### src/rtl/asteroids_pkg.sv
// Shared definitions for the asteroids motion datapath.
//   - command opcodes carried on cmd_op
//   - default screen size and fixed-point format
//   - per-slot entity record at the default geometry
//   - sweep FSM state encoding
package asteroids_pkg;

  localparam logic [1:0] OP_SPAWN = 2'b00;
  localparam logic [1:0] OP_KILL  = 2'b01;
  localparam logic [1:0] OP_SETV  = 2'b10;
  localparam logic [1:0] OP_NOP   = 2'b11;

  localparam int SCREEN_X_MAX = 320;
  localparam int SCREEN_Y_MAX = 240;

  localparam int FRAC_DEF = 4;
  localparam int XW_DEF   = 10;
  localparam int YW_DEF   = 10;
  localparam int VW_DEF   = 8;

  typedef struct packed {
    logic                     active;
    logic [XW_DEF+FRAC_DEF-1:0] x_fx;
    logic [YW_DEF+FRAC_DEF-1:0] y_fx;
    logic signed [VW_DEF-1:0] vx;
    logic signed [VW_DEF-1:0] vy;
  } entity_t;

  typedef enum logic {
    ST_IDLE  = 1'b0,
    ST_SWEEP = 1'b1
  } sweep_state_t;

endpackage

### src/rtl/axis_wrap_step.sv
// One axis of a slot update: fixed-point position plus signed velocity, with
// either toroidal wrap or out-of-range detection.
//   p_in         current position, unsigned fixed point (W integer, FRAC fraction)
//   v_in         signed velocity in sub-pixel units
//   p_out        next position (wrapped when WRAP=1, raw sum otherwise)
//   out_of_range raw sum fell outside [0, LIMIT<<FRAC)
module axis_wrap_step
  import asteroids_pkg::*;
#(
  parameter int W     = 10,
  parameter int FRAC  = 4,
  parameter int VW    = 8,
  parameter int LIMIT = 320,
  parameter int WRAP  = 1
) (
  input  logic [W+FRAC-1:0]    p_in,
  input  logic signed [VW-1:0] v_in,
  output logic [W+FRAC-1:0]    p_out,
  output logic                 out_of_range
);

  localparam int PW = W + FRAC;
  localparam int SW = PW + 1;
  localparam logic signed [SW-1:0] LIM = SW'(LIMIT << FRAC);

  logic signed [SW-1:0] sum;
  logic signed [SW-1:0] res;
  logic                 unused_res_msb;

  always_comb begin
    sum          = $signed({1'b0, p_in}) + $signed({{(SW-VW){v_in[VW-1]}}, v_in});
    out_of_range = (sum < 0) || (sum >= LIM);
    res          = sum;
    // |v| < LIM, so one correction always lands back in range.
    if (WRAP != 0) begin
      if (sum < 0) begin
        res = sum + LIM;
      end else if (sum >= LIM) begin
        res = sum - LIM;
      end
    end
  end

  assign p_out          = res[PW-1:0];
  assign unused_res_msb = res[SW-1];

endmodule

### src/rtl/entity_motion_engine.sv
// Motion engine for N_ENT game entity slots. Each slot holds a fixed-point
// position and signed velocity; a sweep advances every active slot once, one
// slot per move_clk cycle. Commands (spawn/kill/set velocity) are accepted
// only while idle.
//   move_clk, reset_n      clock, synchronous active-low reset
//   enable                 request a sweep
//   cmd_valid/cmd_ready    command handshake (ready while idle)
//   cmd_op/slot/x/y/vx/vy  command payload
//   ent_active/ent_x/ent_y flattened per-slot state, slot i at [i*W +: W]
//   sweep_done             pulse after the last slot is updated
//   exit_event/exit_slot   pulse when a slot leaves the screen (WRAP=0)
//
// state    | meaning
// ---------+---------------------------------------------------------
// ST_IDLE  | accept commands; start a sweep on enable if no command
// ST_SWEEP | update slot idx each cycle; return to idle after last slot
module entity_motion_engine
  import asteroids_pkg::*;
#(
  parameter int N_ENT = 8,
  parameter int XW    = XW_DEF,
  parameter int YW    = YW_DEF,
  parameter int FRAC  = FRAC_DEF,
  parameter int VW    = VW_DEF,
  parameter int X_MAX = SCREEN_X_MAX,
  parameter int Y_MAX = SCREEN_Y_MAX,
  parameter int WRAP  = 1
) (
  input  logic                     move_clk,
  input  logic                     reset_n,
  input  logic                     enable,
  input  logic                     cmd_valid,
  output logic                     cmd_ready,
  input  logic [1:0]               cmd_op,
  input  logic [$clog2(N_ENT)-1:0] cmd_slot,
  input  logic [XW-1:0]            cmd_x,
  input  logic [YW-1:0]            cmd_y,
  input  logic [VW-1:0]            cmd_vx,
  input  logic [VW-1:0]            cmd_vy,
  output logic [N_ENT-1:0]         ent_active,
  output logic [N_ENT*XW-1:0]      ent_x,
  output logic [N_ENT*YW-1:0]      ent_y,
  output logic                     sweep_done,
  output logic                     exit_event,
  output logic [$clog2(N_ENT)-1:0] exit_slot
);

  localparam int IW  = $clog2(N_ENT);
  localparam int PXW = XW + FRAC;
  localparam int PYW = YW + FRAC;

  sweep_state_t state, state_nx;

  logic [IW-1:0]        idx;
  logic [N_ENT-1:0]     act;
  logic [PXW-1:0]       px [N_ENT];
  logic [PYW-1:0]       py [N_ENT];
  logic signed [VW-1:0] vx [N_ENT];
  logic signed [VW-1:0] vy [N_ENT];

  logic [PXW-1:0] nx;
  logic [PYW-1:0] ny;
  logic           x_exit, y_exit;
  logic           last_slot;
  logic [XW-1:0]  spawn_x;
  logic [YW-1:0]  spawn_y;

  assign last_slot = (idx == IW'(N_ENT - 1));
  assign spawn_x   = (cmd_x > XW'(X_MAX - 1)) ? XW'(X_MAX - 1) : cmd_x;
  assign spawn_y   = (cmd_y > YW'(Y_MAX - 1)) ? YW'(Y_MAX - 1) : cmd_y;

  axis_wrap_step #(
    .W(XW), .FRAC(FRAC), .VW(VW), .LIMIT(X_MAX), .WRAP(WRAP)
  ) u_step_x (
    .p_in(px[idx]), .v_in(vx[idx]), .p_out(nx), .out_of_range(x_exit)
  );

  axis_wrap_step #(
    .W(YW), .FRAC(FRAC), .VW(VW), .LIMIT(Y_MAX), .WRAP(WRAP)
  ) u_step_y (
    .p_in(py[idx]), .v_in(vy[idx]), .p_out(ny), .out_of_range(y_exit)
  );

  always_ff @(posedge move_clk) begin
    if (!reset_n) begin
      state <= ST_IDLE;
    end else begin
      state <= state_nx;
    end
  end

  // A pending command always wins over enable while idle.
  always_comb begin
    state_nx  = state;
    cmd_ready = 1'b0;
    case (state)
      ST_IDLE: begin
        cmd_ready = 1'b1;
        if (!cmd_valid && enable) begin
          state_nx = ST_SWEEP;
        end
      end
      ST_SWEEP: begin
        if (last_slot) begin
          state_nx = ST_IDLE;
        end
      end
      default: state_nx = ST_IDLE;
    endcase
  end

  always_ff @(posedge move_clk) begin
    if (!reset_n) begin
      idx        <= '0;
      act        <= '0;
      sweep_done <= 1'b0;
      exit_event <= 1'b0;
      exit_slot  <= '0;
      for (int i = 0; i < N_ENT; i++) begin
        px[i] <= '0;
        py[i] <= '0;
        vx[i] <= '0;
        vy[i] <= '0;
      end
    end else begin
      sweep_done <= 1'b0;
      exit_event <= 1'b0;
      if (state == ST_IDLE) begin
        if (cmd_valid) begin
          case (cmd_op)
            OP_SPAWN: begin
              act[cmd_slot] <= 1'b1;
              px[cmd_slot]  <= {spawn_x, {FRAC{1'b0}}};
              py[cmd_slot]  <= {spawn_y, {FRAC{1'b0}}};
              vx[cmd_slot]  <= cmd_vx;
              vy[cmd_slot]  <= cmd_vy;
            end
            OP_KILL: act[cmd_slot] <= 1'b0;
            OP_SETV: begin
              vx[cmd_slot] <= cmd_vx;
              vy[cmd_slot] <= cmd_vy;
            end
            default: ;
          endcase
        end else if (enable) begin
          idx <= '0;
        end
      end else begin
        if (act[idx]) begin
          // Without wrap, an exit on either axis kills the slot in place.
          if ((WRAP == 0) && (x_exit || y_exit)) begin
            act[idx]   <= 1'b0;
            exit_event <= 1'b1;
            exit_slot  <= idx;
          end else begin
            px[idx] <= nx;
            py[idx] <= ny;
          end
        end
        if (last_slot) begin
          idx        <= '0;
          sweep_done <= 1'b1;
        end else begin
          idx <= idx + 1'b1;
        end
      end
    end
  end

  always_comb begin
    ent_active = act;
    ent_x      = '0;
    ent_y      = '0;
    for (int i = 0; i < N_ENT; i++) begin
      ent_x[i*XW +: XW] = px[i][FRAC +: XW];
      ent_y[i*YW +: YW] = py[i][FRAC +: YW];
    end
  end

endmodule

### config.mk
export PLATFORM = asap7
export DESIGN_NAME = entity_motion_engine
export DESIGN_NICKNAME = d
export VERILOG_FILES = /design/src/rtl/asteroids_pkg.sv /design/src/rtl/axis_wrap_step.sv /design/src/rtl/entity_motion_engine.sv
export SDC_FILE = /design/constraint.sdc
export NUM_CORES = 1
export LEC_CHECK = 0
export BUFFER_PORTS_ARGS = -buffer_cell BUFx2_ASAP7_75t_R
export CAP_MARGIN = 20
export CORE_MARGIN = 1.5
export CORE_UTILIZATION = 50
export CORNER = WC
export CTS_BUF_LIST = BUFx16f_ASAP7_75t_R
export DETAILED_ROUTE_END_ITERATION = 8
export PLACE_DENSITY = 0.76
export SETUP_SLACK_MARGIN = 30.0
export SYNTH_ARGS = -nofsm -noshare
export SYNTH_HDL_FRONTEND = slang
export SYNTH_SLANG_ARGS = --single-unit
export TNS_END_PERCENT = 50
### constraint.sdc
# times in ps, capacitances in fF
create_clock -name move_clk -period 2990 [get_ports move_clk]
set_clock_uncertainty 15 [all_clocks]
set_input_delay 448.5 -clock move_clk [delete_from_list [all_inputs] [get_ports move_clk]]
set_output_delay 448.5 -clock move_clk [all_outputs]
set_load 5 [all_outputs]
### asap7_excerpts/config.mk
# Some lines of asap7/config.mk
# A value set with ?= is a default, which the design's own settings replace.
export DONT_USE_CELLS          = *x1p*_ASAP7* *xp*_ASAP7*
export DONT_USE_CELLS          += SDF* ICG*
export IO_PLACER_H             ?= M4
export IO_PLACER_V             ?= M5
export MIN_ROUTING_LAYER       ?= M2
export MIN_CLK_ROUTING_LAYER   ?= M4
export MAX_ROUTING_LAYER       ?= M7
### asap7_excerpts/tech.lef
# Some lines of asap7/lef/asap7_tech_1x_201209.lef
LAYER M2
  TYPE ROUTING ;
  DIRECTION HORIZONTAL ;
  WIDTH 0.018 ;
  PITCH 0.045 0.036 ;
END M2
LAYER M3
  TYPE ROUTING ;
  DIRECTION VERTICAL ;
  PITCH 0.036 ;
  WIDTH 0.018 ;
END M3
LAYER M4
  TYPE ROUTING ;
  DIRECTION HORIZONTAL ;
  PITCH 0.048 ;
  WIDTH 0.024 ;
END M4
LAYER M5
  TYPE ROUTING ;
  DIRECTION VERTICAL ;
  PITCH 0.048 ;
  WIDTH 0.024 ;
END M5
LAYER M6
  TYPE ROUTING ;
  DIRECTION HORIZONTAL ;
  PITCH 0.064 ;
  WIDTH 0.032 ;
END M6
LAYER M7
  TYPE ROUTING ;
  DIRECTION VERTICAL ;
  PITCH 0.064 ;
  WIDTH 0.032 ;
  TYPE ROUTING ;
  DIRECTION VERTICAL ;
END M7
# Some lines of asap7/lef/asap7sc7p5t_28_R_1x_220121a.lef
SITE asap7sc7p5t
  CLASS CORE ;
  SIZE 0.054 BY 0.270 ;
END asap7sc7p5t
### asap7_excerpts/setRC.tcl
# Some lines of asap7/setRC.tcl
# kohm/um and fF/um, for estimates until the routed wires are extracted.
set_layer_rc -layer M2 -resistance 4.62311E-02 -capacitance 1.84542E-01
set_layer_rc -layer M3 -resistance 3.63251E-02 -capacitance 1.53955E-01
set_layer_rc -layer M4 -resistance 2.03083E-02 -capacitance 1.89434E-01
set_layer_rc -layer M5 -resistance 1.93005E-02 -capacitance 1.71593E-01
set_layer_rc -layer M6 -resistance 1.18619E-02 -capacitance 1.76146E-01
set_layer_rc -layer M7 -resistance 1.25311E-02 -capacitance 1.47030E-01
set_wire_rc -signal -resistance 3.23151E-02 -capacitance 1.73323E-01
set_wire_rc -clock -resistance 5.13971E-02 -capacitance 1.44549E-01
### asap7_excerpts/cells.lib
/* Parts of the Liberty data used for synthesis and timing (excerpt, values as in the source).
   Cells: for some kinds of gate, the type with the most instances after synthesis (run 1). Some
   cells of the worst setup path after synthesis (run 1) are included. Some of that path's arcs have
   their delay table, in full. The other tables are samples, cut to their first index points. Units
   and nominal conditions, the same in each file, are given once. Other cells, attributes and tables
   are omitted. */
/* asap7/lib/NLDM/asap7sc7p5t_AO_RVT_SS_nldm_211120.lib.gz */
library (asap7sc7p5t_AO_RVT_SS_nldm_211120) {
  delay_model : table_lookup;
  capacitive_load_unit (1,ff);
  leakage_power_unit : "1pW";
  time_unit : "1ps";
  voltage_unit : "1V";
  nom_temperature : 100;
  nom_voltage : 0.63;
  operating_conditions (PVT_0P63V_100C) {
    process : 1;
    temperature : 100;
    voltage : 0.63;
  }
  cell (AO21x1_ASAP7_75t_R) {
    area : 0.08748;
    leakage_power () {
      value : 1595.57;
    }
    pin (Y) {
      direction : output;
      function : "(A1 * A2) + (B)";
      max_capacitance : 46.08;
    }
    pin (A1) {
      direction : input;
      capacitance : 0.514506;
    }
    pin (A2) {
      direction : input;
      capacitance : 0.528252;
    }
    pin (B) {
      direction : input;
      capacitance : 0.529141;
    }
  }
}
/* asap7/lib/NLDM/asap7sc7p5t_INVBUF_RVT_SS_nldm_220122.lib.gz */
library (asap7sc7p5t_INVBUF_RVT_SS_nldm_211120) {
  lu_table_template (delay_template_7x7_x1) {
    variable_1 : input_net_transition;
    variable_2 : total_output_net_capacitance;
  }
  cell (BUFx6f_ASAP7_75t_R) {
    area : 0.1458;
    pin (Y) {
      direction : output;
      function : "A";
      max_capacitance : 184.32;
      timing () {
        related_pin : "A";
        timing_sense : positive_unate;
        timing_type : combinational;
        cell_fall (delay_template_7x7_x1) {
          index_1 ("5, 10, 20, 40, 80, 160, 320");
          index_2 ("2.88, 5.76, 11.52, 23.04, 46.08, 92.16, 184.32");
          values ( \
            "23.4347, 26.8166, 32.4494, 42.4492, 61.4884, 99.0754, 174.014", \
            "25.3251, 28.6431, 34.2268, 44.2316, 63.2571, 100.827, 175.808", \
            "28.8082, 32.1925, 37.8381, 47.8333, 66.8814, 104.484, 179.415", \
            "35.6888, 39.0962, 44.7122, 54.6717, 73.7153, 111.175, 186.126", \
            "45.8207, 49.4843, 55.4354, 65.6246, 84.6795, 122.125, 197.015", \
            "59.1864, 63.2342, 69.599, 80.1976, 99.4632, 136.81, 211.456", \
            "76.2117, 80.7925, 87.8708, 99.0524, 118.571, 156.154, 230.7" \
          );
        }
      }
    }
    pin (A) {
      direction : input;
      capacitance : 1.11924;
    }
  }
  cell (INVx1_ASAP7_75t_R) {
    area : 0.04374;
    leakage_power () {
      value : 707.158;
    }
    pin (Y) {
      direction : output;
      function : "!A";
      max_capacitance : 46.08;
      timing () {
        related_pin : "A";
        timing_sense : negative_unate;
        timing_type : combinational;
        cell_fall (delay_template_7x7_x1) {
          index_1 ("5, 10, 20, 40, 80, 160, 320");
          index_2 ("0.72, 1.44, 2.88, 5.76, 11.52, 23.04, 46.08");
          values ( \
            "8.10077, 11.6397, 18.61, 32.5206, 60.4052, 116.053, 227.272", \
            "10.0385, 13.475, 20.5114, 34.4091, 62.2385, 117.783, 229.035", \
            "13.3213, 17.2632, 24.2587, 38.2193, 66.037, 121.527, 232.688", \
            "17.9629, 23.5335, 31.9242, 45.8725, 73.6283, 129.002, 240.03", \
            "24.2246, 32.2549, 44.0278, 61.344, 89.3587, 144.255, 254.776", \
            "32.7812, 43.8698, 60.0924, 84.6722, 119.795, 176.055, 286.655", \
            "43.8774, 59.4999, 82.2933, 116.631, 166.354, 236.966, 349.355" \
          );
        }
      }
    }
    pin (A) {
      direction : input;
      capacitance : 0.578766;
    }
  }
}
/* asap7/lib/NLDM/asap7sc7p5t_SEQ_RVT_SS_nldm_220123.lib */
library (asap7sc7p5t_SEQ_RVT_SS_nldm_220123) {
  power_lut_template (passive_power_template_7x1) {
    variable_1 : input_transition_time;
  }
  cell (DFFHQNx1_ASAP7_75t_R) {
    area : 0.2916;
    leakage_power () {
      value : 3148.24;
    }
    pin (QN) {
      direction : output;
      function : "IQN";
      max_capacitance : 46.08;
    }
    pin (CLK) {
      direction : input;
      capacitance : 0.446638;
      internal_power () {
        when : "(!D * !QN)";
        fall_power (passive_power_template_7x1) {
          index_1 ("5, 10");
          values ( \
            "0.451302, 0.449199" \
          );
        }
      }
    }
    pin (D) {
      direction : input;
      capacitance : 0.524726;
    }
    ff (IQN,IQNN) {
      clocked_on : "CLK";
      next_state : "!D";
    }
  }
}
/* asap7/lib/NLDM/asap7sc7p5t_SIMPLE_RVT_SS_nldm_211120.lib.gz */
library (asap7sc7p5t_SIMPLE_RVT_SS_nldm_211120) {
  lu_table_template (delay_template_7x7_x1) {
    variable_1 : input_net_transition;
    variable_2 : total_output_net_capacitance;
  }
  cell (NAND2x1_ASAP7_75t_R) {
    area : 0.08748;
    pin (Y) {
      direction : output;
      function : "(!A) + (!B)";
      max_capacitance : 46.08;
      timing () {
        related_pin : "B";
        timing_sense : negative_unate;
        timing_type : combinational;
        cell_rise (delay_template_7x7_x1) {
          index_1 ("5, 10, 20, 40, 80, 160, 320");
          index_2 ("0.72, 1.44, 2.88, 5.76, 11.52, 23.04, 46.08");
          values ( \
            "12.3744, 17.2705, 26.6898, 45.2205, 82.0822, 155.694, 302.851", \
            "13.9611, 18.9133, 28.3629, 46.9443, 83.8282, 157.491, 304.64", \
            "17.548, 22.3197, 31.8669, 50.5575, 87.4359, 161.049, 308.168", \
            "23.1055, 29.3877, 39.2225, 57.8283, 94.6082, 168.332, 315.63", \
            "30.7731, 39.3122, 52.6255, 72.7843, 109.539, 182.741, 330.503", \
            "41.2719, 53.0757, 71.5333, 99.1841, 140.36, 213.306, 360.3", \
            "56.4957, 71.9807, 96.7436, 134.789, 192.036, 275.345, 422.132" \
          );
        }
      }
    }
    pin (A) {
      direction : input;
      capacitance : 0.924899;
    }
    pin (B) {
      direction : input;
      capacitance : 0.924444;
    }
  }
}
# Word-level counts from Yosys, hierarchy flattened
# Memory sizes are Yosys's and may differ from the RTL's. A register that Yosys moved wholly into a read port is not among the register bits.
# Cells that the tools add are included.
[totals]
elab_cells = 112
output_inout_bits = 174
reg_bits = 13
ramBits = 352
memories = 4
[op_classes]
n_reduce_logical = 15
n_eq_ne = 4
muxes = 63
n_addsub = 7
magnitude_cmp = 9
bitwise = 6
[mem_list]
columns = ["name", "depth", "word_bits", "rd", "rd_ports_with_merged_regs", "write_ports", "line", "source"]
rows = [
  ["px", 8, 14, 9, 1, 8, "entity_motion_engine.sv:56", "logic [PXW-1:0] px [N_ENT];"],
  ["py", 8, 14, 9, 1, 8, "entity_motion_engine.sv:57", "logic [PYW-1:0] py [N_ENT];"],
  ["vx", 8, 8, 1, 1, 8, "entity_motion_engine.sv:58", "logic signed [VW-1:0] vx [N_ENT];"],
  ["vy", 8, 8, 1, 1, 8, "entity_motion_engine.sv:59", "logic signed [VW-1:0] vy [N_ENT];"],
]
[op_table]
columns = ["op", "n"]
rows = [
  ["14-bit 2-to-1 mux", 8],
  ["14-bit OR reduction", 4],
  ["3-bit 2-to-1 mux", 18],
  ["8-bit 2-to-1 mux", 4],
  ["15-bit by 8-bit adder with 15-bit output", 2],
  ["15-bit by 1-bit less-than comparator with 1-bit output (second input constant)", 2],
  ["1-bit 2-to-1 mux", 27],
  ["10-bit 2-to-1 mux", 2],
  ["8-bit case mux with 2 select lines", 1],
  ["8-bit OR reduction", 2],
  ["15-bit by 13-bit greater-or-equal comparator with 1-bit output (second input constant)", 1],
  ["15-bit by 14-bit greater-or-equal comparator with 1-bit output (second input constant)", 1],
  ["14-bit by 13-bit adder with 14-bit output (second input constant)", 1],
  ["14-bit adder (second input constant)", 1],
  ["14-bit by 13-bit subtractor with 14-bit output (second input constant)", 1],
  ["14-bit subtractor (second input constant)", 1],
  ["10-bit by 8-bit > comparator with 1-bit output (second input constant)", 1],
  ["10-bit by 9-bit > comparator with 1-bit output (second input constant)", 1],
  ["8-bit AND", 1],
  ["3-bit by 4-bit less-than comparator with 1-bit output (second input constant)", 2],
  ["8-bit inverter", 1],
  ["8-bit OR", 1],
  ["2-bit AND reduction", 2],
  ["2-bit nonzero test", 2],
  ["15 further kinds", 17],
]

# Depth between registers and ports, before layout
# Gate-level depths: netlist (run 1).
[logic_depth]
word_depth = 9
depth_mapped = 21

# Cells and area by module
# From an unflattened synthesis (run 1), not the netlist that was laid out.
[hier_totals]
hier_cells = 2761
hier_area_um2 = 315.234
[by_module_without_submodules]
columns = ["mod", "cells_per_inst", "seq_area_each_um2", "area_per_inst_um2", "instances"]
rows = [
  ["entity_motion_engine", 2471, 107.309, 282.269, 1],
  ["axis_wrap_step (u_step_y)", 152, 0.000, 16.752, 1],
  ["axis_wrap_step (u_step_x)", 138, 0.000, 16.213, 1],
]

# Least setup slack after synthesis (run 1)
# No wires, ideal clock.
[synth_path]
path_kind = "register to register"
from = "register with a tool-made name"
to = "memory px[5][13] (netlist bit)"
required_ps = 2946.2
stages_incl_launch_ff = 21
t_arrival_ps = 936.9
path_slack_ps = 2009.3
period_less_slack_ps = 980.7
setup_time_ps = 28.8
cell_sequence = "DFFHQNx1 -> BUFx12f -> BUFx6f -> BUFx6f -> BUFx3 -> BUFx2 -> OA211x2 -> OR3x1 -> NAND2x1 -> INVx1 -> FAx1 -> INVx1 -> OA211x2 -> OA211x2 -> NOR2x1 -> OA31x2 -> XNOR2x2 -> NOR2x1 -> OA211x2 -> BUFx2 -> AO21x1"
[synth_lines]
columns = ["item", "line"]
rows = [
  ["end: declaration", "entity_motion_engine.sv:56"],
]

# The excerpt's cells in the synthesized netlist (run 1)
[synth_cell_usage]
columns = ["lib_cell", "n", "area_um2"]
rows = [
  ["INVx1", 391, 17.102],
  ["AO21x1", 386, 33.767],
  ["DFFHQNx1", 368, 107.309],
  ["NAND2x1", 185, 16.184],
  ["BUFx6f", 14, 2.041],
  ["types not in the excerpt (40)", 1455, 147.856],
  ["total", 2799, 324.259],
]

# Worst setup path after synthesis (run 1), arc by arc
# No wires, ideal clock.
[synth_launch]
path_kind = "register to register"
launch_clock_arrival_ps = 0.0
[synth_path_arcs]
columns = ["lib_cell", "pins", "edge_in_out", "input_slew_ps", "fanout", "output_load_fF", "arc_delay_ps"]
rows = [
  ["DFFHQNx1", "CLK->QN", "rise->fall", 0.0, 4, 5.53, 106.0],
  ["BUFx12f", "A->Y", "fall->fall", 79.5, 10, 10.05, 48.5],
  ["BUFx6f", "A->Y", "fall->fall", 19.5, 10, 6.36, 32.6],
  ["BUFx6f", "A->Y", "fall->fall", 18.0, 10, 5.94, 31.7],
  ["BUFx3", "A->Y", "fall->fall", 17.3, 10, 5.77, 38.2],
  ["BUFx2", "A->Y", "fall->fall", 26.5, 10, 4.82, 45.2],
  ["OA211x2", "C->Y", "fall->fall", 31.1, 1, 0.51, 60.3],
  ["OR3x1", "B->Y", "fall->fall", 19.7, 1, 0.92, 47.1],
  ["NAND2x1", "B->Y", "fall->rise", 21.0, 2, 1.62, 23.9],
  ["INVx1", "A->Y", "rise->fall", 34.5, 1, 1.84, 24.0],
  ["FAx1", "B->CON", "fall->rise", 26.2, 2, 1.48, 47.2],
  ["INVx1", "A->Y", "rise->fall", 74.4, 1, 0.37, 19.6],
  ["OA211x2", "C->Y", "fall->fall", 20.9, 3, 1.85, 62.4],
  ["OA211x2", "A1->Y", "fall->fall", 26.6, 3, 2.00, 56.1],
  ["NOR2x1", "A->Y", "fall->rise", 27.4, 2, 1.55, 25.6],
  ["OA31x2", "A3->Y", "rise->rise", 32.7, 1, 0.86, 42.5],
  ["XNOR2x2", "B->Y", "rise->fall", 17.5, 5, 3.46, 62.6],
  ["NOR2x1", "B->Y", "fall->rise", 29.0, 9, 4.28, 42.4],
  ["OA211x2", "B->Y", "rise->rise", 68.2, 1, 0.51, 50.1],
  ["BUFx2", "A->Y", "rise->rise", 17.2, 8, 4.22, 38.7],
  ["AO21x1", "A2->Y", "rise->rise", 35.7, 1, 0.52, 32.2],
]
[synth_capture]
t_arrival_ps = 936.9
required_ps = 2946.2
path_slack_ps = 2009.3

==> results.md, run 1 <==
- Status: finished, final reports clean
- CP Class: reg -> reg
- IO Count: 219
- Syn Area/Cell: 0.116 µm²
- Yosys warns: 1
- Critical Path RT: 3058 ps
- Crit path top cell by count: OA211x2
- Critical-path cell list: BUFx5, BUFx2, NAND2x1, OA211x2, OR3x1, AND2x2, OA211x2, OA211x2, OR3x1, XNOR2x2, AO211x2, OA211x2, OR4x1, AND3x2
- CP top delay family: compound AO/OA/AOI/OAI gates
- Setup ws final: 1676 ps
- GRT Resource Usage Total: 0.121
- Wire per inst: 2.89 µm
- Sw Share: 0.257
- CP endpoint kind: flip-flop
- Via-to-Cell Ratio: 8.60
- Clock group share of total power: 0.359
- Share of cells above drive strength 1: 0.250
- Antenna Violating Nets Remaining: 0
- Most common cell after layout, fill and taps aside: INVx1
- Crit share post-route: 0.439
- Clock transition at path regs: 25 ps
- Die Span X: 28.5 µm
- Detailed Place HPWL: 5.62 mm
- Final WL: 8.51 mm
- Worst-Margin Slew: 312 ps
- Setup Viol. Count Final: 0
- Port buffer count: 214
- GRT Residual Overflow: 0
- R2R setup slack: 1676 ps
- Nets: 2747
- CP max stage delay: 183 ps
- Post-synthesis sequential area ratio: 0.331
- Reg2Reg Depth: 14
- Hold Vio Cnt, Final: 0
- Routability cong.: 0.592
- Pre-CTS setup slack: 1715 ps
- LEAKAGE: 4640 nW
- Reg2reg end: py[1][8]
- Num rows: 93
- TritonCTS clock tree: done
- RSZ-0062 raised after global routing: false
- N_diodes: 0
- MaxCap Viol Count: 0
- Logic pwr share: 0.147
- Critical Path AT: 1382 ps
- Setup Total Neg Slack: 0 ps
- Commonest register cell after synthesis: DFFHQNx1
- Resized cells post-CTS: 0
- Layout overhead on the synthesized area: 1.62%
- Max frequency: 761 MHz
- Core Area: 639 µm²
- H-tree depth: 1
- Vias in the first global route: 21821
- Switching Power: 61.9 µW
- Worst min-delay path class: reg -> reg
- WP buf/inv: 2
- Hold buffer count at CTS: 0
- Pwr per Cell Area: 730 mW/mm²
- Num Clock Sinks: 368
- Max VDD drop: 0.000410 V
- Worst-Skew Late Latency: 106 ps
- Starting DRT DRC Count: 843
- Instance count of the mapped netlist: 2799
- Via count: 25339
- Yosys cell types: 45
- Hold Path Stages: 2
- CP Capture Point: py[1][8]
- Die area: 810 µm²
- Post-layout min period: 1314 ps
- Startpoint Class: flip-flop
- Clock Root Buffer: BUFx16f
- Reg power frac: 0.494
- Synthesis-stage register bit count: 368
- Cell Area, Synth: 324 µm²
- Int Pwr: 174 µW
- Die height: 28.5 µm
- DR pass1 iterations: 4
- Commonest non-fill, non-tap cells in the layout: INVx1 (395), AO21x1 (386), AND3x1 (368), DFFHQNx1 (365), BUFx2 (232)
- Crit. path cell count: 14
- Slew Limit Fails: 0
- Post-CTS Setup Bufs: 0
- DRC Markers: 0
- CTS Buffer Depth: 3
- Initial core utilization: 0.508
- Async SR Flop Fraction: 0
- Total CTS buffers: 22
- CP max FO: 82
- Relative slew slack: 0.0255
- Largest net degree at the start of global routing: 100
- Slowest CP cell: DFFHQNx3
- First-pass GRT wire length: 12.4 mm
- Final core occ: 0.516
[logic make-up after synthesis]
kind of cell    count (synthesis)  synth area share
simple gates                  851             0.237
buf+inv                       763             0.143
compound gates                760             0.261
flops                         368             0.331
xor+xnor                       46            0.0228
fa+ha+maj                      10           0.00450
other cells                     1          0.000135
[metrics by stage]
step	cell area, µm²	cells	power (mW)	hold WS, ps
after detailed placement	320	2908	0.158	83.6
after global routing	330	2947	0.244	86.4
after global placement	320	2908	0.157	81.5
after CTS	329	2946	0.240	84.0
final	330	2947	0.241	83.0
after floorplan	324	2802	0.154	79.6
[how the worst min path moves through the flow]
stage / startpoint / slack (ps) / to
floorplan: ent_active[3] / 80 / ent_active[3]
global placement: ent_active[7] / 82 / ent_active[7]
detailed placement: ent_active[5] / 84 / ent_active[5]
CTS: ent_active[5] / 84 / ent_active[5]
global route: ent_active[5] / 86 / ent_active[5]
finish: ent_active[5] / 83 / ent_active[5]
[synth_stat cells (22+ instances only)]
library cell,count,area share
NOR2x1,56,0.015
OA21x2,49,0.015
INVx1,391,0.053
AO221x1,27,0.012
OR3x1,88,0.024
AND3x1,368,0.099
OR4x1,22,0.0069
AND2x2,62,0.017
DFFHQNx1,368,0.33
AOI211x1,39,0.021
BUFx3,23,0.0062
BUFx2,325,0.073
OR2x2,23,0.0062
XNOR2x2,35,0.017
OA211x2,163,0.059
NAND2x1,185,0.050
AO21x1,386,0.10
AO211x2,31,0.022
[state kept, by name, summed over array words and instances, names as in the netlist, named ones only]
signal,cells
sweep_done,1
state,1
py,112
px,112
vy,64
idx,3
vx,64
ent_active,8
[area by class of cell]
class | count | area (µm²)
tie | 4 | 0.175
timing repair buffer | 244 | 18.6
multi-input combinational | 1667 | 170
clock buffer | 24 | 7.70
tap | 233 | 6.79
clock inverter | 14 | 1.15
inverter | 393 | 17.2
fill | 3285 | 309
sequential | 368 | 107
[worst register-to-register path, stage by stage (launching register included)]
cell,delay (ps)
DFFHQNx3,183
BUFx5,142
BUFx2,221
NAND2x1,32
OA211x2,66
OR3x1,59
AND2x2,42
OA211x2,52
OA211x2,57
OR3x1,56
XNOR2x2,101
AO211x2,78
OA211x2,94
OR4x1,51
AND3x2,41
[power by group through the flow]
stage	registers, mW	clock network [mW]	logic, mW
finish	0.119	0.0863	0.0353
global route	0.119	0.0890	0.0365
CTS	0.119	0.0858	0.0349
detailed placement	0.123	0	0.0348
global placement	0.123	0	0.0344
floorplan	0.122	0	0.0321
[layer usage]
metal / vias to the layer above / part of all wire / global-route usage / wire [µm]
M5: 2 / 0.029 / 0.0204 / 247
M4: 234 / 0.14 / 0.0300 / 1220
M2: 13731 / 0.34 / 0.286 / 2940
M3: 2253 / 0.48 / 0.249 / 4110
M7: - / 0 / 0 / 0
M1: 9119 / - / - / -
M6: 0 / 0.00012 / 0 / 1
(Power assumes the default switching activity.)
==> inputs of run 2 (changes only) <==
Settings changed: PLACE_DENSITY 0.76 to 0.78.
Clock period 2990 ps to 1200 ps, I/O delays scaled along.
==> results.md, run 2 (same netlist as run 1, synthesis figures left out) <==
- Status: finished, final reports clean
- Reg2Reg Depth: 14
- Num Clock Sinks: 368
- Relative slew slack: 0.194
- LEAKAGE: 4670 nW
- Detailed Place HPWL: 5.68 mm
- Total CTS buffers: 22
- Worst-Skew Late Latency: 109 ps
- Pwr per Cell Area: 1800 mW/mm²
- Hold buffer count at CTS: 0
- TritonCTS clock tree: done
- DR pass1 iterations: 4
- Routability cong.: 0.584
- MaxCap Viol Count: 0
- Hold Vio Cnt, Final: 0
- Die Span X: 28.5 µm
- CP Capture Point: py[2][8]
- Die area: 810 µm²
- N_diodes: 0
- CP max FO: 87
- Largest net degree at the start of global routing: 101
- IO Count: 219
- Initial core utilization: 0.508
- Via-to-Cell Ratio: 8.54
- Max VDD drop: 0.00119 V
- Biggest regs: px (112), py (112)
- Critical Path RT: 1267 ps
- M4 WL: 1.19 mm
- RSZ-0062 raised after global routing: false
- Crit share post-route: 0.909
- DRT M2 WL: 2.93 mm
- Final WL: 8.39 mm
- Die height: 28.5 µm
- Starting DRT DRC Count: 942
- Commonest non-fill, non-tap cells in the layout: INVx1 (394), AO21x1 (386), AND3x1 (368), DFFHQNx1 (365), BUFx2 (228)
- Pre-CTS setup slack: 139 ps
- Core Area: 639 µm²
- Resized cells post-CTS: 0
- CP Class: reg -> reg
- Worst-Margin Slew: 258 ps
- GRT Resource Usage Total: 0.119
- DRC Markers: 0
- Routed wl M3: 3.99 mm
- GRT Residual Overflow: 0
- CP endpoint kind: flip-flop
- Setup Total Neg Slack: 0 ps
- Clock Root Buffer: BUFx16f
- Layout overhead on the synthesized area: 1.87%
- Post-layout min period: 1091 ps
- First-pass GRT wire length: 12.3 mm
- Post-CTS Setup Bufs: 0
- Wire per inst: 2.84 µm
- Num rows: 93
- Setup ws final: 109 ps
- Setup Viol. Count Final: 0
- Max frequency: 917 MHz
- Clock transition at path regs: 23 ps
- Port buffer count: 214
- Startpoint Class: flip-flop
- Most common cell after layout, fill and taps aside: INVx1
- Slew Limit Fails: 0
- WHS: 84.7 ps
- CTS Buffer Depth: 3
- R2R setup slack: 109 ps
- Share of cells above drive strength 1: 0.252
- Worst min-delay path class: reg -> reg
- Reg2reg end: py[2][8]
- Vias in the first global route: 21643
- Via count: 25229
- Antenna Violating Nets Remaining: 0
- Nets: 2752
- H-tree depth: 1
- Critical Path AT: 1158 ps
- Hold Path Stages: 2
[run 2: final cells by class]
type	instances	area, µm²
clock buffer	24	7.70
clock inverter	15	1.43
fill	3179	308
inverter	393	17.2
multi-input combinational	1667	170
sequential	368	107
tap	233	6.79
tie	4	0.175
timing repair buffer	249	19.2
[run 2: how the worst min path moves through the flow]
| stage | endpoint | start | slack (ps) |
|---|---|---|---|
| floorplan | ent_active[3] | ent_active[3] | 80 |
| global placement | ent_active[5] | ent_active[5] | 81 |
| detailed placement | ent_active[3] | ent_active[3] | 85 |
| CTS | ent_active[3] | ent_active[3] | 85 |
| global route | ent_active[3] | ent_active[3] | 87 |
| finish | ent_active[7] | ent_active[7] | 85 |
[run 2: critical path, cell delays in order, from the launching register on]
cell	delay (ps)
DFFHQNx3	100
BUFx6f	84
BUFx5	112
NAND2x1	21
OA211x2	58
AO21x1	49
OAI22x1	37
AOI22x1	37
OA211x2	72
OR3x1	57
XNOR2x2	101
AO211x2	78
OA211x2	96
OR4x1	47
AND3x2	41
[run 2: metrics by stage]
stage                     cells  total power [mW]  utilization  area, µm²
final                      2953             0.594        0.517        330
after global routing       2953             0.604        0.517        330
after CTS                  2953             0.592        0.517        330
after detailed placement   2914             0.386        0.503        321
after global placement     2914             0.384        0.503        321
after floorplan            2802             0.378            -        324
[run 2: power breakdown]
part | total, mW | internal, mW | switching [mW]
clock | 0.217 | 0.111 | 0.105
combinational | 0.0827 | 0.0315 | 0.0477
sequential | 0.295 | 0.291 | 0.00230
[run 2: routing by layer]
metal / up-vias / global-route usage / share of wire
M6: 0 / 0 / 0
M2: 13637 / 0.285 / 0.35
M1: 9130 / - / -
M4: 239 / 0.0304 / 0.14
M7: - / 0 / 0
M3: 2223 / 0.240 / 0.48
M5: 0 / 0.0231 / 0.033
==> inputs of run 3 (changes only) <==
Settings changed: CELL_PAD_IN_SITES_DETAIL_PLACEMENT set to 2, CELL_PAD_IN_SITES_GLOBAL_PLACEMENT set to 2, CORE_UTILIZATION 50 to 35, PLACE_DENSITY 0.78 to 0.84.
==> results.md, run 3 (same netlist as run 1, synthesis figures left out) <==
- Status: finished, final reports clean
- Worst-Margin Slew: 287 ps
- CP endpoint kind: flip-flop
- Startpoint Class: flip-flop
- Num Clock Sinks: 368
- LEAKAGE: 4680 nW
- CP max FO: 42
- Largest net degree at the start of global routing: 88
- Critical Path AT: 1150 ps
- Pwr per Cell Area: 1840 mW/mm²
- DRC Markers: 0
- Setup Viol. Count Final: 0
- Hold Crit Start: ent_active[7]
- Core Area: 919 µm²
- Max VDD drop: 0.000840 V
- M4 WL: 865 µm
- Crit share post-route: 0.891
- Hold Vio Cnt, Final: 0
- Starting DRT DRC Count: 601
- Wire per inst: 3.32 µm
- Post-CTS Setup Bufs: 0
- CP max stage delay: 158 ps
- Vias in the first global route: 23481
- Commonest non-fill, non-tap cells in the layout: INVx1 (394), AO21x1 (386), AND3x1 (368), DFFHQNx1 (365), BUFx2 (231)
- First-pass GRT wire length: 14.4 mm
- Die Span X: 33.4 µm
- RSZ-0062 raised after global routing: false
- Max frequency: 936 MHz
- Setup Total Neg Slack: 0 ps
- Clock Root Buffer: BUFx16f
- Via-to-Cell Ratio: 8.47
- N_diodes: 0
- Initial core utilization: 0.353
- GRT Resource Usage Total: 0.103
- MaxCap Viol Count: 0
- Placed cells: 2969
- Setup ws final: 131 ps
- Total CTS buffers: 24
- Critical-path cell list: BUFx6f, BUFx3, NAND2x1, OA211x2, AO21x1, OR4x1, AOI22x1, AND3x1, AO211x2, AOI22x1, OA211x2, AO211x2, OR4x1, AO32x1
- IO Count: 219
- Via count: 25521
- TritonCTS clock tree: done
- Share of cells above drive strength 1: 0.255
- Final core occ: 0.362
- CP Class: reg -> reg
- Detailed Place HPWL: 6.71 mm
- Routed wl M3: 5.00 mm
- Biggest regs: px (112), py (112)
- Non-filler instance count after layout: 3013
- R2R setup slack: 131 ps
- Die area: 0.00112 mm²
- Slowest CP cell: DFFHQNx3
- Hold buffer count at CTS: 0
- Reg2Reg Depth: 14
- Relative slew slack: 0.102
- Reg2reg end: py[2][9]
- Final WL: 10.0 mm
- Post-layout min period: 1069 ps
- Pre-CTS setup slack: 155 ps
- Worst min-delay path class: reg -> reg
- Nets: 2761
- Routability cong.: 0.577
- Worst-Skew Late Latency: 111 ps
- Antenna Violating Nets Remaining: 0
- CTS Buffer Depth: 3
- Layout overhead on the synthesized area: 2.56%
- DR pass1 iterations: 4
- DRT M2 WL: 3.88 mm
- GRT Residual Overflow: 0
- Die height: 33.4 µm
- Clock transition at path regs: 22 ps
- Critical Path RT: 1281 ps
- Port buffer count: 214
- Resized cells post-CTS: 0
- Most common cell after layout, fill and taps aside: INVx1
- Hold Path Stages: 2
- Slew Limit Fails: 0
- H-tree depth: 1
- Min-Delay Endpoint: ent_active[7]
- Num rows: 112
-- run 3: cell types whose count changed in the layout (fill, tap and decap cells not counted), moves of 3 or more --
cell and delta:
BUFx16f +3, BUFx3 +12, BUFx5 -5, BUFx6f -3
BUFx2 +3
-- run 3: area by class of cell --
cell class                 count  area, µm²
sequential                   368        107
clock inverter                17       1.04
tap                          281       8.19
timing repair buffer         256       19.4
inverter                     393       17.3
multi-input combinational   1667        170
fill                        5481        587
tie                            4      0.175
clock buffer                  27       8.66
-- run 3: how the worst max path moves through the flow --
stage                     end  cells past startpoint
floorplan           px[5][13]                     20
global placement     py[0][8]                     14
detailed placement   py[0][8]                     14
CTS                  py[2][9]                     14
global route         py[4][9]                     14
finish               py[2][9]                     14
-- run 3: layer usage --
layer,vias up,track usage,share of wire
M1,9152,-,-
M2,14721,0.238,0.39
M3,1439,0.220,0.50
M4,209,0.0207,0.086
M5,0,0.0178,0.026
M6,0,0,0
M7,-,0,0
-- run 3: worst max-delay path, delay by kind of cell, from the launching register on --
family	cells	cell delay (ps)
buf+inv	2	170
compound gates	8	434
simple gates	4	231
flops	1	158
-- run 3: per-stage QoR --
step	power, mW	instance area, µm²	hold WS, ps
after global routing	0.625	333	88.5
after global placement	0.386	323	81.8
after detailed placement	0.388	323	83.9
after floorplan	0.378	324	79.6
after CTS	0.612	333	84.3
final	0.612	333	84.6
-- run 3: report_power, final --
group	switching (mW)	total [mW]	internal, mW
registers	0.00254	0.295	0.292
clock network	0.109	0.233	0.124
logic	0.0495	0.0846	0.0316
total	0.161	0.612	0.447
